### config.mk
export PLATFORM = asap7
export DESIGN_NAME = mem_reader
export DESIGN_NICKNAME = d
export VERILOG_FILES = /design/src/rtl/mem_reader.sv
export SDC_FILE = /design/constraint.sdc
export NUM_CORES = 1
export LEC_CHECK = 0
export CAP_MARGIN = 20
export CORE_MARGIN = 0.5
export CORE_UTILIZATION = 30
export CORNER = WC
export CTS_BUF_LIST = BUFx8_ASAP7_75t_R
export DETAILED_ROUTE_END_ITERATION = 8
export DONT_BUFFER_PORTS = 1
export GPL_TIMING_DRIVEN = 0
export PLACE_DENSITY = 0.47
export SLEW_MARGIN = 20
export SYNTH_ARGS = -nofsm -noshare
export SYNTH_HDL_FRONTEND = slang
export SYNTH_SLANG_ARGS = --single-unit
### constraint.sdc
# times in ps, capacitances in fF
create_clock -name clk -period 355 [get_ports clk]
set_clock_uncertainty 10 [all_clocks]
set_input_delay 17.75 -clock clk [delete_from_list [all_inputs] [get_ports clk]]
set_output_delay 17.75 -clock clk [all_outputs]
set_load 0.5 [all_outputs]
### src/rtl/mem_reader.sv
// Button- or run-triggered single-word memory reader: a debounced press (or run)
// wins the bus, reads one word at the pointer, presents it with a valid pulse.
module mem_reader #(
    parameter int ADDR_WIDTH      = 6,
    parameter int DATA_WIDTH      = 16,
    parameter int DEBOUNCE_CYCLES = 4
) (
    input  logic                  clk,
    input  logic                  rst_n,
    input  logic                  btn_n,
    input  logic                  run,
    input  logic                  load,
    input  logic [ADDR_WIDTH-1:0] start_addr,
    output logic                  bus_req,
    input  logic                  bus_gnt,
    output logic                  mem_we,
    output logic [ADDR_WIDTH-1:0] mem_addr,
    input  logic [DATA_WIDTH-1:0] mem_in,
    output logic [ADDR_WIDTH-1:0] addr_out,
    output logic [DATA_WIDTH-1:0] data_out,
    output logic                  valid,
    output logic [2:0]            dbg_state,
    output logic [ADDR_WIDTH-1:0] dbg_ptr
);

    typedef enum logic [2:0] {
        IDLE    = 3'd0,
        REQ     = 3'd1,
        ADDR    = 3'd2,
        WAIT    = 3'd3,
        CAPTURE = 3'd4
    } state_t;

    localparam int CNT_W = $clog2(DEBOUNCE_CYCLES + 1);
    localparam logic [CNT_W-1:0] DB_LAST = CNT_W'(DEBOUNCE_CYCLES - 1);

    state_t                r_state;
    state_t                w_next;
    logic                  r_sync1;
    logic                  r_sync2;
    logic                  r_btn_lvl;
    logic [CNT_W-1:0]      r_db_cnt;
    logic                  r_press;
    logic [ADDR_WIDTH-1:0] r_ptr;
    logic [ADDR_WIDTH-1:0] r_addr_out;
    logic [DATA_WIDTH-1:0] r_data_out;
    logic                  r_valid;
    logic                  w_db_flip;

    // The debounced level only flips after DEBOUNCE_CYCLES consecutive samples
    // disagreeing with it, so one press event fires per press and a new one
    // needs a fully debounced release first.
    assign w_db_flip = (r_sync2 != r_btn_lvl) && (r_db_cnt == DB_LAST);

    always_ff @(posedge clk or negedge rst_n) begin
        if (!rst_n) begin
            r_sync1   <= 1'b1;
            r_sync2   <= 1'b1;
            r_btn_lvl <= 1'b1;
            r_db_cnt  <= '0;
            r_press   <= 1'b0;
        end else begin
            r_sync1 <= btn_n;
            r_sync2 <= r_sync1;
            r_press <= w_db_flip && !r_sync2;
            if (r_sync2 == r_btn_lvl) begin
                r_db_cnt <= '0;
            end else if (w_db_flip) begin
                r_db_cnt  <= '0;
                r_btn_lvl <= r_sync2;
            end else begin
                r_db_cnt <= r_db_cnt + CNT_W'(1);
            end
        end
    end

    always_ff @(posedge clk or negedge rst_n) begin
        if (!rst_n) begin
            r_state <= IDLE;
        end else begin
            r_state <= w_next;
        end
    end

    // bus_req/bus_gnt: bus_req is held while a read is in flight (REQ, ADDR,
    // WAIT); the bus is ours only in cycles where bus_gnt is sampled high, and
    // losing it in ADDR/WAIT abandons the access and re-requests.
    always_comb begin
        w_next   = r_state;
        bus_req  = 1'b0;
        mem_addr = '0;
        case (r_state)
            IDLE: begin
                if (!load && (r_press || run)) w_next = REQ;
            end
            REQ: begin
                bus_req = 1'b1;
                if (bus_gnt) w_next = ADDR;
            end
            ADDR: begin
                bus_req  = 1'b1;
                mem_addr = r_ptr;
                w_next   = bus_gnt ? WAIT : REQ;
            end
            WAIT: begin
                bus_req  = 1'b1;
                mem_addr = r_ptr;
                w_next   = bus_gnt ? CAPTURE : REQ;
            end
            CAPTURE: begin
                w_next = IDLE;
            end
            default: begin
                w_next = IDLE;
            end
        endcase
    end

    always_ff @(posedge clk or negedge rst_n) begin
        if (!rst_n) begin
            r_ptr      <= '0;
            r_addr_out <= '0;
            r_data_out <= '0;
            r_valid    <= 1'b0;
        end else begin
            r_valid <= (r_state == CAPTURE);
            if (r_state == IDLE && load) begin
                r_ptr <= start_addr;
            end else if (r_state == CAPTURE) begin
                r_data_out <= mem_in;
                r_addr_out <= r_ptr;
                r_ptr      <= r_ptr + ADDR_WIDTH'(1);
            end
        end
    end

    assign mem_we    = 1'b0;
    assign addr_out  = r_addr_out;
    assign data_out  = r_data_out;
    assign valid     = r_valid;
    assign dbg_state = r_state;
    assign dbg_ptr   = r_ptr;

endmodule

After elaboration in Yosys (flattened, before gate mapping)
Index checks and enable logic that the tools add are counted.
{ "totals": {"inputBits": 28, "ff_bits": 39, "out_inout_bits": 40, "word_cells": 48} }
{ "op_classes": {"n_addsub": 2, "bitwise": 2, "muxes": 11, "eq_ne": 9, "n_reduce_logical": 14} }
{ "ops": {"columns": ["op", "n"], "rows": [
  ["6-bit two-way mux", 3],
  ["3-bit two-way mux", 5],
  ["3-bit case mux with 4 select lines", 1],
  ["3-bit by 2-bit == test with 1-bit output (second input constant)", 3],
  ["6-bit by 1-bit adder with 6-bit output (second input constant)", 1],
  ["2-bit AND reduction", 3],
  ["1-bit logical AND", 4],
  ["2-bit != test (second input constant)", 2],
  ["3-bit by 1-bit adder with 3-bit output (second input constant)", 1],
  ["3-bit by 1-bit == test with 1-bit output (second input constant)", 1],
  ["3-bit == test (second input constant)", 1],
  ["3-bit logical NOT", 1],
  ["3-bit OR reduction", 1],
  ["1-bit logical NOT", 2],
  ["2-bit two-way mux", 1],
  ["1-bit NOT", 2],
  ["2-bit nonzero test", 1],
  ["2-bit OR reduction", 1],
  ["1-bit == test", 1],
  ["1-bit logical OR", 1],
  ["1-bit two-way mux", 1],
  ["1-bit != test", 1]
]} }

Logic depth before layout (Yosys ltp)
Gate-level depths: netlist (run 1).
{ "depth": {"depth_word": 4, "mapped_depth": 6, "mapped_depth_nobuf": 5} }

Worst setup path before layout (run 1)
Ideal clock, no wire load.
{ "synth_path": {"path_type": "flip-flop to flip-flop", "from": "register r_ptr[1], in the netlist dbg_ptr[1]", "to": "register r_ptr[5], in the netlist dbg_ptr[5]", "period_less_slack_ps": 348.1, "setup_ps": 38.3, "path_stages_with_launch": 5, "t_arrival_ps": 299.8, "slack_ps": 6.9, "path_buffers": 0, "t_required_ps": 306.7, "cell_sequence": "DFFASRHQNx1 OR4x1 OR4x1 XNOR2x1 OAI21x1"} }
{ "synth_between": {"elab_chain_cells": 3} }
{ "synth_lines": {"columns": ["item", "line", "rtl"], "rows": [
  ["start: declaration", "44", "logic [ADDR_WIDTH-1:0] r_ptr;"],
  ["start signal: assignment", "128", "r_ptr <= start_addr;"],
  ["start signal: assignment", "132", "r_ptr <= r_ptr + ADDR_WIDTH'(1);"],
  ["6-bit by 1-bit adder with 6-bit output", "132", null],
  ["6-bit two-way mux", "129", "end else if (r_state == CAPTURE) begin"],
  ["6-bit two-way mux", "127", "if (r_state == IDLE && load) begin"]
]} }
No other way between the ends. The select of a mux whose other input is x is not followed.
A chain may end at the register's enable or synchronous reset.

Final worst setup path (run 1)
{ "layout_path": {"from": "register r_state[1], in the netlist dbg_state[1]", "to": "register r_ptr[2], in the netlist dbg_ptr[2]"} }
{ "layout_between": {"elab_chain_cells": 3, "word_cells_on_any_way": 5} }
{ "layout_lines": {"columns": ["item", "line", "rtl"], "rows": [
  ["start: declaration", "37", "state_t r_state;"],
  ["start signal: assignment", "81", "r_state <= w_next;"],
  ["3-bit logical NOT", "127", null],
  ["1-bit logical AND", "127", null],
  ["6-bit two-way mux or 2-bit nonzero test (tied branches)", null, null]
]} }
Parallel ways exist; a longest one is shown, timed or not.

==> results of run 1 <==
state kept, by name, indices dropped and copies added (netlist names):
signal     flops
data_out      16
addr_out       6
dbg_ptr        6
dbg_state      3
r_db_cnt       3
r_btn_lvl      1
r_press        1
r_sync1        1
r_sync2        1
valid          1
cells in the final DEF (no fill, tap or decap), types with 2 or more instances in the layout:
master	netlist	routed
DFFASRHQNx1	39	39
BUFx8	0	6
OA211x2	2	2
TIEHIx1	1	39
BUFx2	8	69
BUFx6f	2	3
AO32x1	3	3
OR3x1	11	11
OAI21x1	2	2
AO21x1	20	20
OR4x1	2	2
INVx1	39	39
AND4x1	4	4
AND2x2	17	17
NOR2x1	4	4
AND3x1	8	8
OA21x2	9	9
BUFx3	1	3
XOR2x2	3	3
NAND2x1	3	3
cell type report:
| class | count | area [um2] |
|---|---|---|
| Tie cell | 40 | 1.75 |
| Inverter | 40 | 1.79 |
| Fill cell | 467 | 49.5 |
| Multi-Input combinational cell | 94 | 9.27 |
| Sequential cell | 39 | 14.8 |
| Buffer | 11 | 1.11 |
| Clock buffer | 6 | 1.05 |
| Timing Repair Buffer | 65 | 4.88 |
| Clock inverter | 2 | 0.131 |
| Tap cell | 68 | 1.98 |
power by group through the flow:
stage	clock network, W	logic, W	registers (W)
6_report	0.0000813	0.000171	0.000177
5_1_grt	0.0000867	0.000183	0.000180
4_1_cts	0.0000839	0.000166	0.000178
3_5_place_dp	0	0.000145	0.000183
3_3_place_gp	0	0.000145	0.000183
2_1_floorplan	0	0.000129	0.000180
critical path: cells and delay by family, from the launching register on:
kind                   cells  cell delay [ps]
AND/OR/NAND/NOR            3              124
flip-flops                 1              106
buffers and inverters      2               45
AO/OA/AOI/OAI              1               32
per-layer routing:
layer | GRT usage | share of wire
M2 | 0.140 | 0.40
M5 | 0.0233 | 0.062
M4 | 0.0239 | 0.064
M6 | 0 | 0
M7 | 0 | 0
M3 | 0.130 | 0.47
metrics by stage:
| step | TNS [ps] | hold WS [ps] |
|---|---|---|
| after floorplan | 0 | -35.1 |
| after global placement | -38.3 | -30.3 |
| after detailed placement | -36.6 | -29.5 |
| after CTS | 0 | 0.553 |
| after global routing | -1.15 | 1.44 |
| final | 0 | 1.45 |
cell families (layout without fill, tap and decap cells):
family                    after synthesis  count (layout)
and+or+nand+nor                        51              51
buffers and inverters                  51             124
DFF                                    39              39
AOI/OAI and AO/OA                      38              38
xor gates and xnor gates                5               5
other                                   2              40
final timing paths:
kind	from	end	cells past startpoint
worst max-delay path	dbg_state[1]$_DFFE_PN0P_	dbg_ptr[2]$_DFFE_PN0P_	6
max in group asynchronous	rst_n	r_sync1$_DFF_PN1_	4
worst max register to register	dbg_state[1]$_DFFE_PN0P_	dbg_ptr[2]$_DFFE_PN0P_	6
worst min-delay path	bus_gnt	dbg_state[0]$_DFFE_PN0P_	3
worst min register to register	r_sync1$_DFF_PN1_	r_sync2$_DFF_PN1_	1
min in group asynchronous	rst_n	dbg_ptr[5]$_DFFE_PN0P_	4
repair_timing:
item | in CTS | in global routing
setup buffers | 4 | 5
hold buffers | 56 | 0
setup endpoints to repair | 17 | 12
endpoints found under the hold margin | 64 | 0
cloned | 0 | 0
pin swaps | 1 | 2
==> metrics.yaml, run 1 <==
synth:
  syn_area_per_cell_um2: 0.145
  synth_xor_area_frac: 0.0304
  synth_cells: 186
  ys_top_cells_by_area: "DFFASRHQNx1 55%, AO21x1 6.5%, INVx1 6.3%, AND2x2 5.5%, OR3x1 3.6%"
  synth-compound-area-share: 0.140
  synth_flop_cell: "DFFASRHQNx1"
  yosysTopAreaCellShare: 0.550
  synthAdderAreaFrac: 0
  synth-simple-area-share: 0.175
  yosysSeqAreaShare: 0.550
  synth_common_cells: "39 x DFFASRHQNx1, 39 x INVx1, 20 x AO21x1"
  yosys_warnings: 1
  synth_seq_cells: 39
  yosysTopAreaCell: "DFFASRHQNx1"
  synth_comb_area_leader: "simple AND/OR/NAND/NOR gates"
  async_flop_share: 1.00
  ys_types: 27
  post_synth_instance_area_um2: 26.9
critical_path:
  crit_chain: "NAND2x2 > OR2x6 > INVx4 > BUFx12f > AND4x1 > AO221x2"
  slowest_delay_ps: 106
  critPathCaptureType: "flop"
  rrSetupSlack_ps: 6
  worstSetupStartpointType: "flop"
  slowest_stage: "DFFASRHQNx1"
  cp.arrival_ps: 377
  path_max_fanout: 10
  worstSetupPathType: "reg2reg"
  critPathRequiredTime_ps: 383
clock_network:
  cts.clk_slew.worst_paths_ps: 23
  cts_num_sinks: 39
  htreeDepth: 2
  root_buffer: "BUFx8"
  cts_tree: "built"
  numCtsBuffers: 5
  clock_latency_ps: 67
  clock_path_buffers: 2
route:
  vias: 1980
  drc: 0
  drt_iter0_markers: 25
  post_drt_wl_per_cell_um: 1.49
  antenna_left: 0
  wl_m4_um: 35
  first_pass_iters: 2
  wl_um: 545
  vias_per_cell: 5.42
  wl_m2_um: 219
  wl_m3_um: 255
placed_design:
  dp_worst_setup_slack_ps: -12.5
  gp_congestion: 0.522
  place_hpwl_um: 367
  place_area_um2: 30.5
  portBuffers: 0
  dpl.cell_count: 292
die:
  die-area_um2: 110
  placementRows: 34
  start_util: 0.312
  ios: 68
  coreArea_um2: 86.3
  die_w_um: 10.5
  die_h_um: 10.5
timing:
  drv_slew: 0
  postLayoutSetupSlackWorst_ps: 6.40
  fin_crit_sh: 0.982
  worst_slew_pin_slew_ps: 97.8
  fmax_ghz: 2.87
  period_minus_slack_ps: 349
  setup_viol: 0
  max_slew_margin: 0.694
  hold_viol: 0
pwr:
  peakVddDrop_mv: 2.27
  p_int_w: 0.000291
  total_power_w: 0.000430
  seq_power_share: 0.412
  leakagePower_nw: 362
  p_sw_frac: 0.322
  p_clk_frac: 0.189
  p_switching_w: 0.000138
  power_density_mw_per_mm2: 11700
  p_comb_frac: 0.399
grt:
  grt_pass1_vias: 1992
  grt_pass1_wl_um: 907
  grt_max_degree: 40
  grt-ovfl-total: 0
  grt_usage: 0.0647
worst_hold_path:
  hold_class: "in2reg"
finish:
  nets: 324
  area_growth_pct: 36.6
  finish.utilization: 0.426
  antenna_cells: 0
  design_area_um2: 36.8
  fin_cells: 365
  drive_gt1_frac: 0.404
run_status:
  outcome: "finished clean"
flow_run:
  maxCapViolCount: 0
Power figures use the tool's default switching activity.
==> run 2, diff against run 1 <==
CTS_BUF_LIST = BUFx16f_ASAP7_75t_R   (was BUFx8_ASAP7_75t_R)
==> metrics.yaml, run 2 (same netlist as run 1, synthesis figures left out) <==
clock_network:
  clock_latency_ps: 56  # -11 ps
  cts.clk_slew.worst_paths_ps: 16  # -8 ps
  root_buffer: "BUFx16f"
  htreeDepth: 2  # unchanged
  numCtsBuffers: 5  # unchanged
  clock_path_buffers: 2  # unchanged
  cts_tree: "built"
  cts_num_sinks: 39  # unchanged
critical_path:
  slowest_stage: "DFFASRHQNx1"
  crit_start: "dbg_state[1]$_DFFE_PN0P_"
  critPathCaptureType: "flop"
  path_max_fanout: 10  # unchanged
  worstSetupStartpointType: "flop"
  path_buf_inv: 2  # unchanged
  critPathRequiredTime_ps: 367  # -16 ps
  crit_chain: "NAND2x2 > OR2x6 > INVx5 > BUFx12f > AND4x1 > AO221x2"
  worstSetupPathType: "reg2reg"
  crit_family: "simple AND/OR/NAND/NOR gates"
  r2r_start: "dbg_state[1]$_DFFE_PN0P_"
  cp.arrival_ps: 361  # -16 ps
  slowest_delay_ps: 103  # -3 ps
grt:
  grt_pass1_vias: 1880  # -5.6%
  grt_max_degree: 40  # unchanged
  grt_usage: 0.0627  # -0.00196
  grt-ovfl-total: 0  # unchanged
  grt_pass1_wl_um: 874  # -3.6%
timing:
  max_slew_margin: 0.696  # +0.00180
  postLayoutSetupSlackWorst_ps: 5.56  # -0.837 ps
  setup_viol: 0  # unchanged
  worst_slew_pin_slew_ps: 97.2  # -0.577 ps
  rsz0062_at_grt: "true"
  period_minus_slack_ps: 349  # +0.837 ps
  drv_slew: 0  # unchanged
  hold_viol: 0  # unchanged
  fmax_ghz: 2.86  # -0.24%
  fin_crit_sh: 0.984  # +0.00236
route:
  vias_per_cell: 5.53  # +1.9%
  post_drt_wl_per_cell_um: 1.56  # +4.2%
  first_pass_iters: 2  # unchanged
  drt_iter0_markers: 37  # +48%
  antenna_left: 0  # unchanged
  vias: 1890  # -4.5%
  drc: 0  # unchanged
  wl_um: 532  # -2.4%
die:
  placementRows: 34  # unchanged
  coreArea_um2: 86.3  # unchanged
  die_w_um: 10.5  # unchanged
  die_h_um: 10.5  # unchanged
  ios: 68  # unchanged
  start_util: 0.312  # unchanged
  die-area_um2: 110  # unchanged
run_status:
  outcome: "finished clean"
finish:
  largest_register_ff_count: 16  # unchanged
  nets: 301  # -7.1%
  area_growth_pct: 32.7
  antenna_cells: 0  # unchanged
  drive_gt1_frac: 0.354  # -0.0500
  layout_commonest_cell: "BUFx2"
  layout_common_cells: "47 x BUFx2, 39 x INVx1, 39 x DFFASRHQNx1, 39 x TIEHIx1, 20 x AO21x1"
  fin_cells: 342  # -6.3%
placed_design:
  gp_congestion: 0.522  # unchanged
  portBuffers: 0  # unchanged
  place_hpwl_um: 367  # unchanged
  dp_worst_setup_slack_ps: -12.5  # unchanged
  dpl.cell_count: 292  # unchanged
pwr:
  p_comb_frac: 0.362  # -0.037
  p_sw_frac: 0.310  # -0.0120
  peakVddDrop_mv: 2.98  # +32%
  p_switching_w: 0.000144  # +4.1%
  p_clk_frac: 0.257  # +0.068
  seq_power_share: 0.382  # -0.030
  p_int_w: 0.000320  # +10%
  power_density_mw_per_mm2: 13000  # +11%
  leakagePower_nw: 357  # -1.4%
flow_run:
  maxCapViolCount: 0  # unchanged
worst_hold_path:
  hold_class: "in2async"
==> run 2: power by group through the flow <==
stage	combinational [W]	clock, W	sequential, W
5_1_grt	0.000179	0.000125	0.000180
6_report	0.000168	0.000119	0.000177
4_1_cts	0.000164	0.000122	0.000178
2_1_floorplan	0.000129	0	0.000180
3_5_place_dp	0.000145	0	0.000183
3_3_place_gp	0.000145	0	0.000183
==> run 2: metal layers <==
metal | vias up | wire length [um] | global-route usage
M1 | 715 | - | -
M2 | 1019 | 212 | 0.135
M3 | 99 | 248 | 0.123
M4 | 57 | 32 | 0.0239
M5 | 0 | 39 | 0.0259
M6 | 0 | 0 | 0
M7 | - | 0 | 0
==> run 2: path summary, 6_finish.rpt <==
path                                     endpoint  cells past startpoint  slack, ps
setup / recovery           dbg_ptr[2]$_DFFE_PN0P_                      6          6
hold / removal             dbg_ptr[5]$_DFFE_PN0P_                      3          1
setup reg to reg           dbg_ptr[2]$_DFFE_PN0P_                      6          6
hold reg to reg                 r_sync2$_DFF_PN1_                      1         60
max in group asynchronous   r_btn_lvl$_DFFE_PN1P_                      3        274
min in group clk           dbg_ptr[2]$_DFFE_PN0P_                      2          2
==> run 2: final cells by class <==
type	instances	area, um2
fillers	454	50.6
flip-flops and latches	39	14.8
multi-input cells	94	9.27
repair buffers	42	3.21
well taps	68	1.98
inverters	40	1.81
tie cells	40	1.75
clock buffers	5	1.60
plain buffers	11	1.09
clock inverters	3	0.190
==> run 2: what timing repair did <==
item | 4_1_cts | 5_1_grt
endpoints found under the setup margin | 16 | 16
pin swaps | 1 | 1
hold endpoints to repair | 64 | 0
hold buffers | 33 | 0
setup buffers | 4 | 5
==> run 2: stage by stage <==
| stage | hold WS [ps] | area [um2] | TNS (ps) | utilization | total power (W) |
|---|---|---|---|---|---|
| floorplan | -35.1 | 28.6 | 0 | - | 0.000309 |
| global placement | -30.3 | 30.5 | -38.3 | 0.354 | 0.000327 |
| detailed placement | -29.5 | 30.5 | -36.6 | 0.354 | 0.000328 |
| CTS | 0.767 | 35.3 | 0 | 0.409 | 0.000464 |
| global route | 0.0932 | 35.7 | -1.77 | 0.414 | 0.000484 |
| finish | 1.13 | 35.7 | 0 | 0.414 | 0.000464 |
==> run 2: worst register-to-register path: stages (launching register included) <==
cell         delay (ps)
DFFASRHQNx1         103
NAND2x2              30
OR2x6                51
INVx5                18
BUFx12f              27
AND4x1               44
AO221x2              32
==> run 3, diff against run 2 <==
CORE_ASPECT_RATIO = 0.6   (was unset)
REMOVE_ABC_BUFFERS = 1   (was unset)
==> metrics.yaml, run 3 (same netlist as run 1, synthesis figures left out) <==
run_status:
  outcome: "finished clean"
timing:
  setup_viol: 0  # unchanged
  period_minus_slack_ps: 347  # -2.20 ps
  fmax_ghz: 2.88  # +0.63%
  fin_crit_sh: 0.978  # -0.00620
  hold_viol: 0  # unchanged
  drv_slew: 0  # unchanged
  rsz0062_at_grt: "false"
  worst_slew_pin_slew_ps: 89.4  # -7.80 ps
  postLayoutSetupSlackWorst_ps: 7.76  # +2.20 ps
  setup_tns_ps: 0  # unchanged
  max_slew_margin: 0.721  # +0.0244
die:
  placementRows: 27  # -21%
  coreArea_um2: 88.6  # +2.7%
  die-area_um2: 110  # +0.56%
  die_h_um: 8.33  # -20%
  die_w_um: 13.2  # +26%
  ios: 68  # unchanged
  start_util: 0.304  # -0.00816
route:
  top_layer: "M5"
  vias: 1944  # +2.9%
  drc: 0  # unchanged
  wl_m2_um: 256  # +21%
  drt_iter0_markers: 25  # -32%
  antenna_left: 0  # unchanged
  post_drt_wl_per_cell_um: 1.78  # +14%
  vias_per_cell: 6.04  # +9.2%
  wl_um: 573  # +7.7%
  wl_m3_um: 215  # -13%
  wl_m4_um: 72  # +130%
  first_pass_iters: 3  # +1
finish:
  nets: 297  # -1.3%
  antenna_cells: 0  # unchanged
  area_growth_pct: 29.2
  largest_register_ff_count: 16  # unchanged
  finish.utilization: 0.392  # -0.0215
  drive_gt1_frac: 0.343  # -0.0107
  layout_commonest_cell: "BUFx2"
  layout_common_cells: "43 x BUFx2, 39 x INVx1, 39 x DFFASRHQNx1, 39 x TIEHIx1, 20 x AO21x1"
  design_area_um2: 34.7  # -2.7%
placed_design:
  gp_congestion: 0.521  # -0.11%
  place_area_um2: 29.2  # -4.5%
  place_hpwl_um: 353  # -3.9%
  portBuffers: 0  # unchanged
  dp_worst_setup_slack_ps: -115  # -103 ps
grt:
  grt_pass1_wl_um: 889  # +1.7%
  grt_pass1_vias: 1729  # -8.0%
  grt-ovfl-total: 0  # unchanged
  grt_max_degree: 37  # -7.5%
  grt_usage: 0.0676  # +0.00488
critical_path:
  crit_chain: "OR4x1 > OR4x1 > XNOR2x1 > OAI21x1"
  critPathRequiredTime_ps: 366  # about the same
  slowest_delay_ps: 110  # +6 ps
  path_max_fanout: 5  # -5
  cp.arrival_ps: 359  # -3 ps
  slowest_stage: "DFFASRHQNx1"
  worstSetupStartpointType: "flop"
  critPathCaptureType: "flop"
  cp_common_cell: "OR4x1"
  worstSetupPathType: "reg2reg"
clock_network:
  clock_path_buffers: 2  # unchanged
  root_buffer: "BUFx16f"
  numCtsBuffers: 5  # unchanged
  htreeDepth: 2  # unchanged
  cts.clk_slew.worst_paths_ps: 14  # about the same
  clock_latency_ps: 55  # about the same
  cts_tree: "built"
  cts_num_sinks: 39  # unchanged
pwr:
  leakagePower_nw: 336  # -6.0%
  peakVddDrop_mv: 2.94  # -1.6%
  power_density_mw_per_mm2: 13300  # +2.0%
worst_hold_path:
  hold_class: "in2async"
flow_run:
  maxCapViolCount: 0  # unchanged
run 3: cell count changes in the layout (fill, tap and decap cells not counted):
cell / change
BUFx2: -4
AND4x2: +1
INVx2: -2
INVx5: -1
INVx4: +1
AND4x1: -1
BUFx12f: -1
INVx3: -1
BUFx3: +1
INVx6: +1
run 3: worst paths after layout:
kind                                        startpoint                       to  slack (ps)  cells after the start
worst min register to register       r_sync1$_DFF_PN1_        r_sync2$_DFF_PN1_          62                      1
worst max register to register  dbg_ptr[0]$_DFFE_PN0P_   dbg_ptr[5]$_DFFE_PN0P_           8                      4
worst max-delay path            dbg_ptr[0]$_DFFE_PN0P_   dbg_ptr[5]$_DFFE_PN0P_           8                      4
worst min-delay path                             rst_n    r_btn_lvl$_DFFE_PN1P_           7                      4
min in group clk                         start_addr[5]   dbg_ptr[5]$_DFFE_PN0P_           7                      4
max in group asynchronous                        rst_n  data_out[4]$_DFFE_PN0P_         242                      5
run 3: metrics by stage:
step	hold slack (ps)	instances	power, W
floorplan	-35.1	213	0.000301
global placement	-26.1	267	0.000322
detailed placement	-24.7	267	0.000322
CTS	5.41	320	0.000463
global route	5.12	322	0.000481
finish	6.97	322	0.000461
run 3: per-layer routing:
| metal | vias up | GRT usage |
|---|---|---|
| M6 | 0 | 0 |
| M2 | 1047 | 0.164 |
| M1 | 706 | - |
| M4 | 47 | 0.0403 |
| M5 | 0 | 0.0219 |
| M3 | 144 | 0.108 |
| M7 | - | 0 |
run 3: where the power goes:
group          internal, W  total [W]  switching (W)  leakage (nW)
clock            0.0000769   0.000117      0.0000397          36.8
sequential        0.000157   0.000178      0.0000212          87.9
combinational    0.0000826   0.000167      0.0000838           211
run 3: layout make-up:
type	count	area (um2)
Inverter	40	1.82
Timing Repair Buffer	49	3.83
Tie cell	40	1.75
Tap cell	54	1.57
Fill cell	467	53.8
Sequential cell	39	14.8
Multi-Input combinational cell	94	9.29
Clock buffer	5	1.60
Clock inverter	1	0.0875
run 3: critical path: cells and delay by family (launching register included):
family,cells,cell delay (ps)
and+or+nand+nor,2,139
xor gates and xnor gates,1,36
AOI/OAI and AO/OA,1,19
DFF,1,110
run 3: repair_timing:
| item | in CTS | in global routing |
|---|---|---|
| pin swaps | 1 | 1 |
| endpoints found under the hold margin | 65 | 0 |
| hold buffers | 36 | 0 |
| setup endpoints to repair | 30 | 4 |
| setup buffers | 11 | 2 |
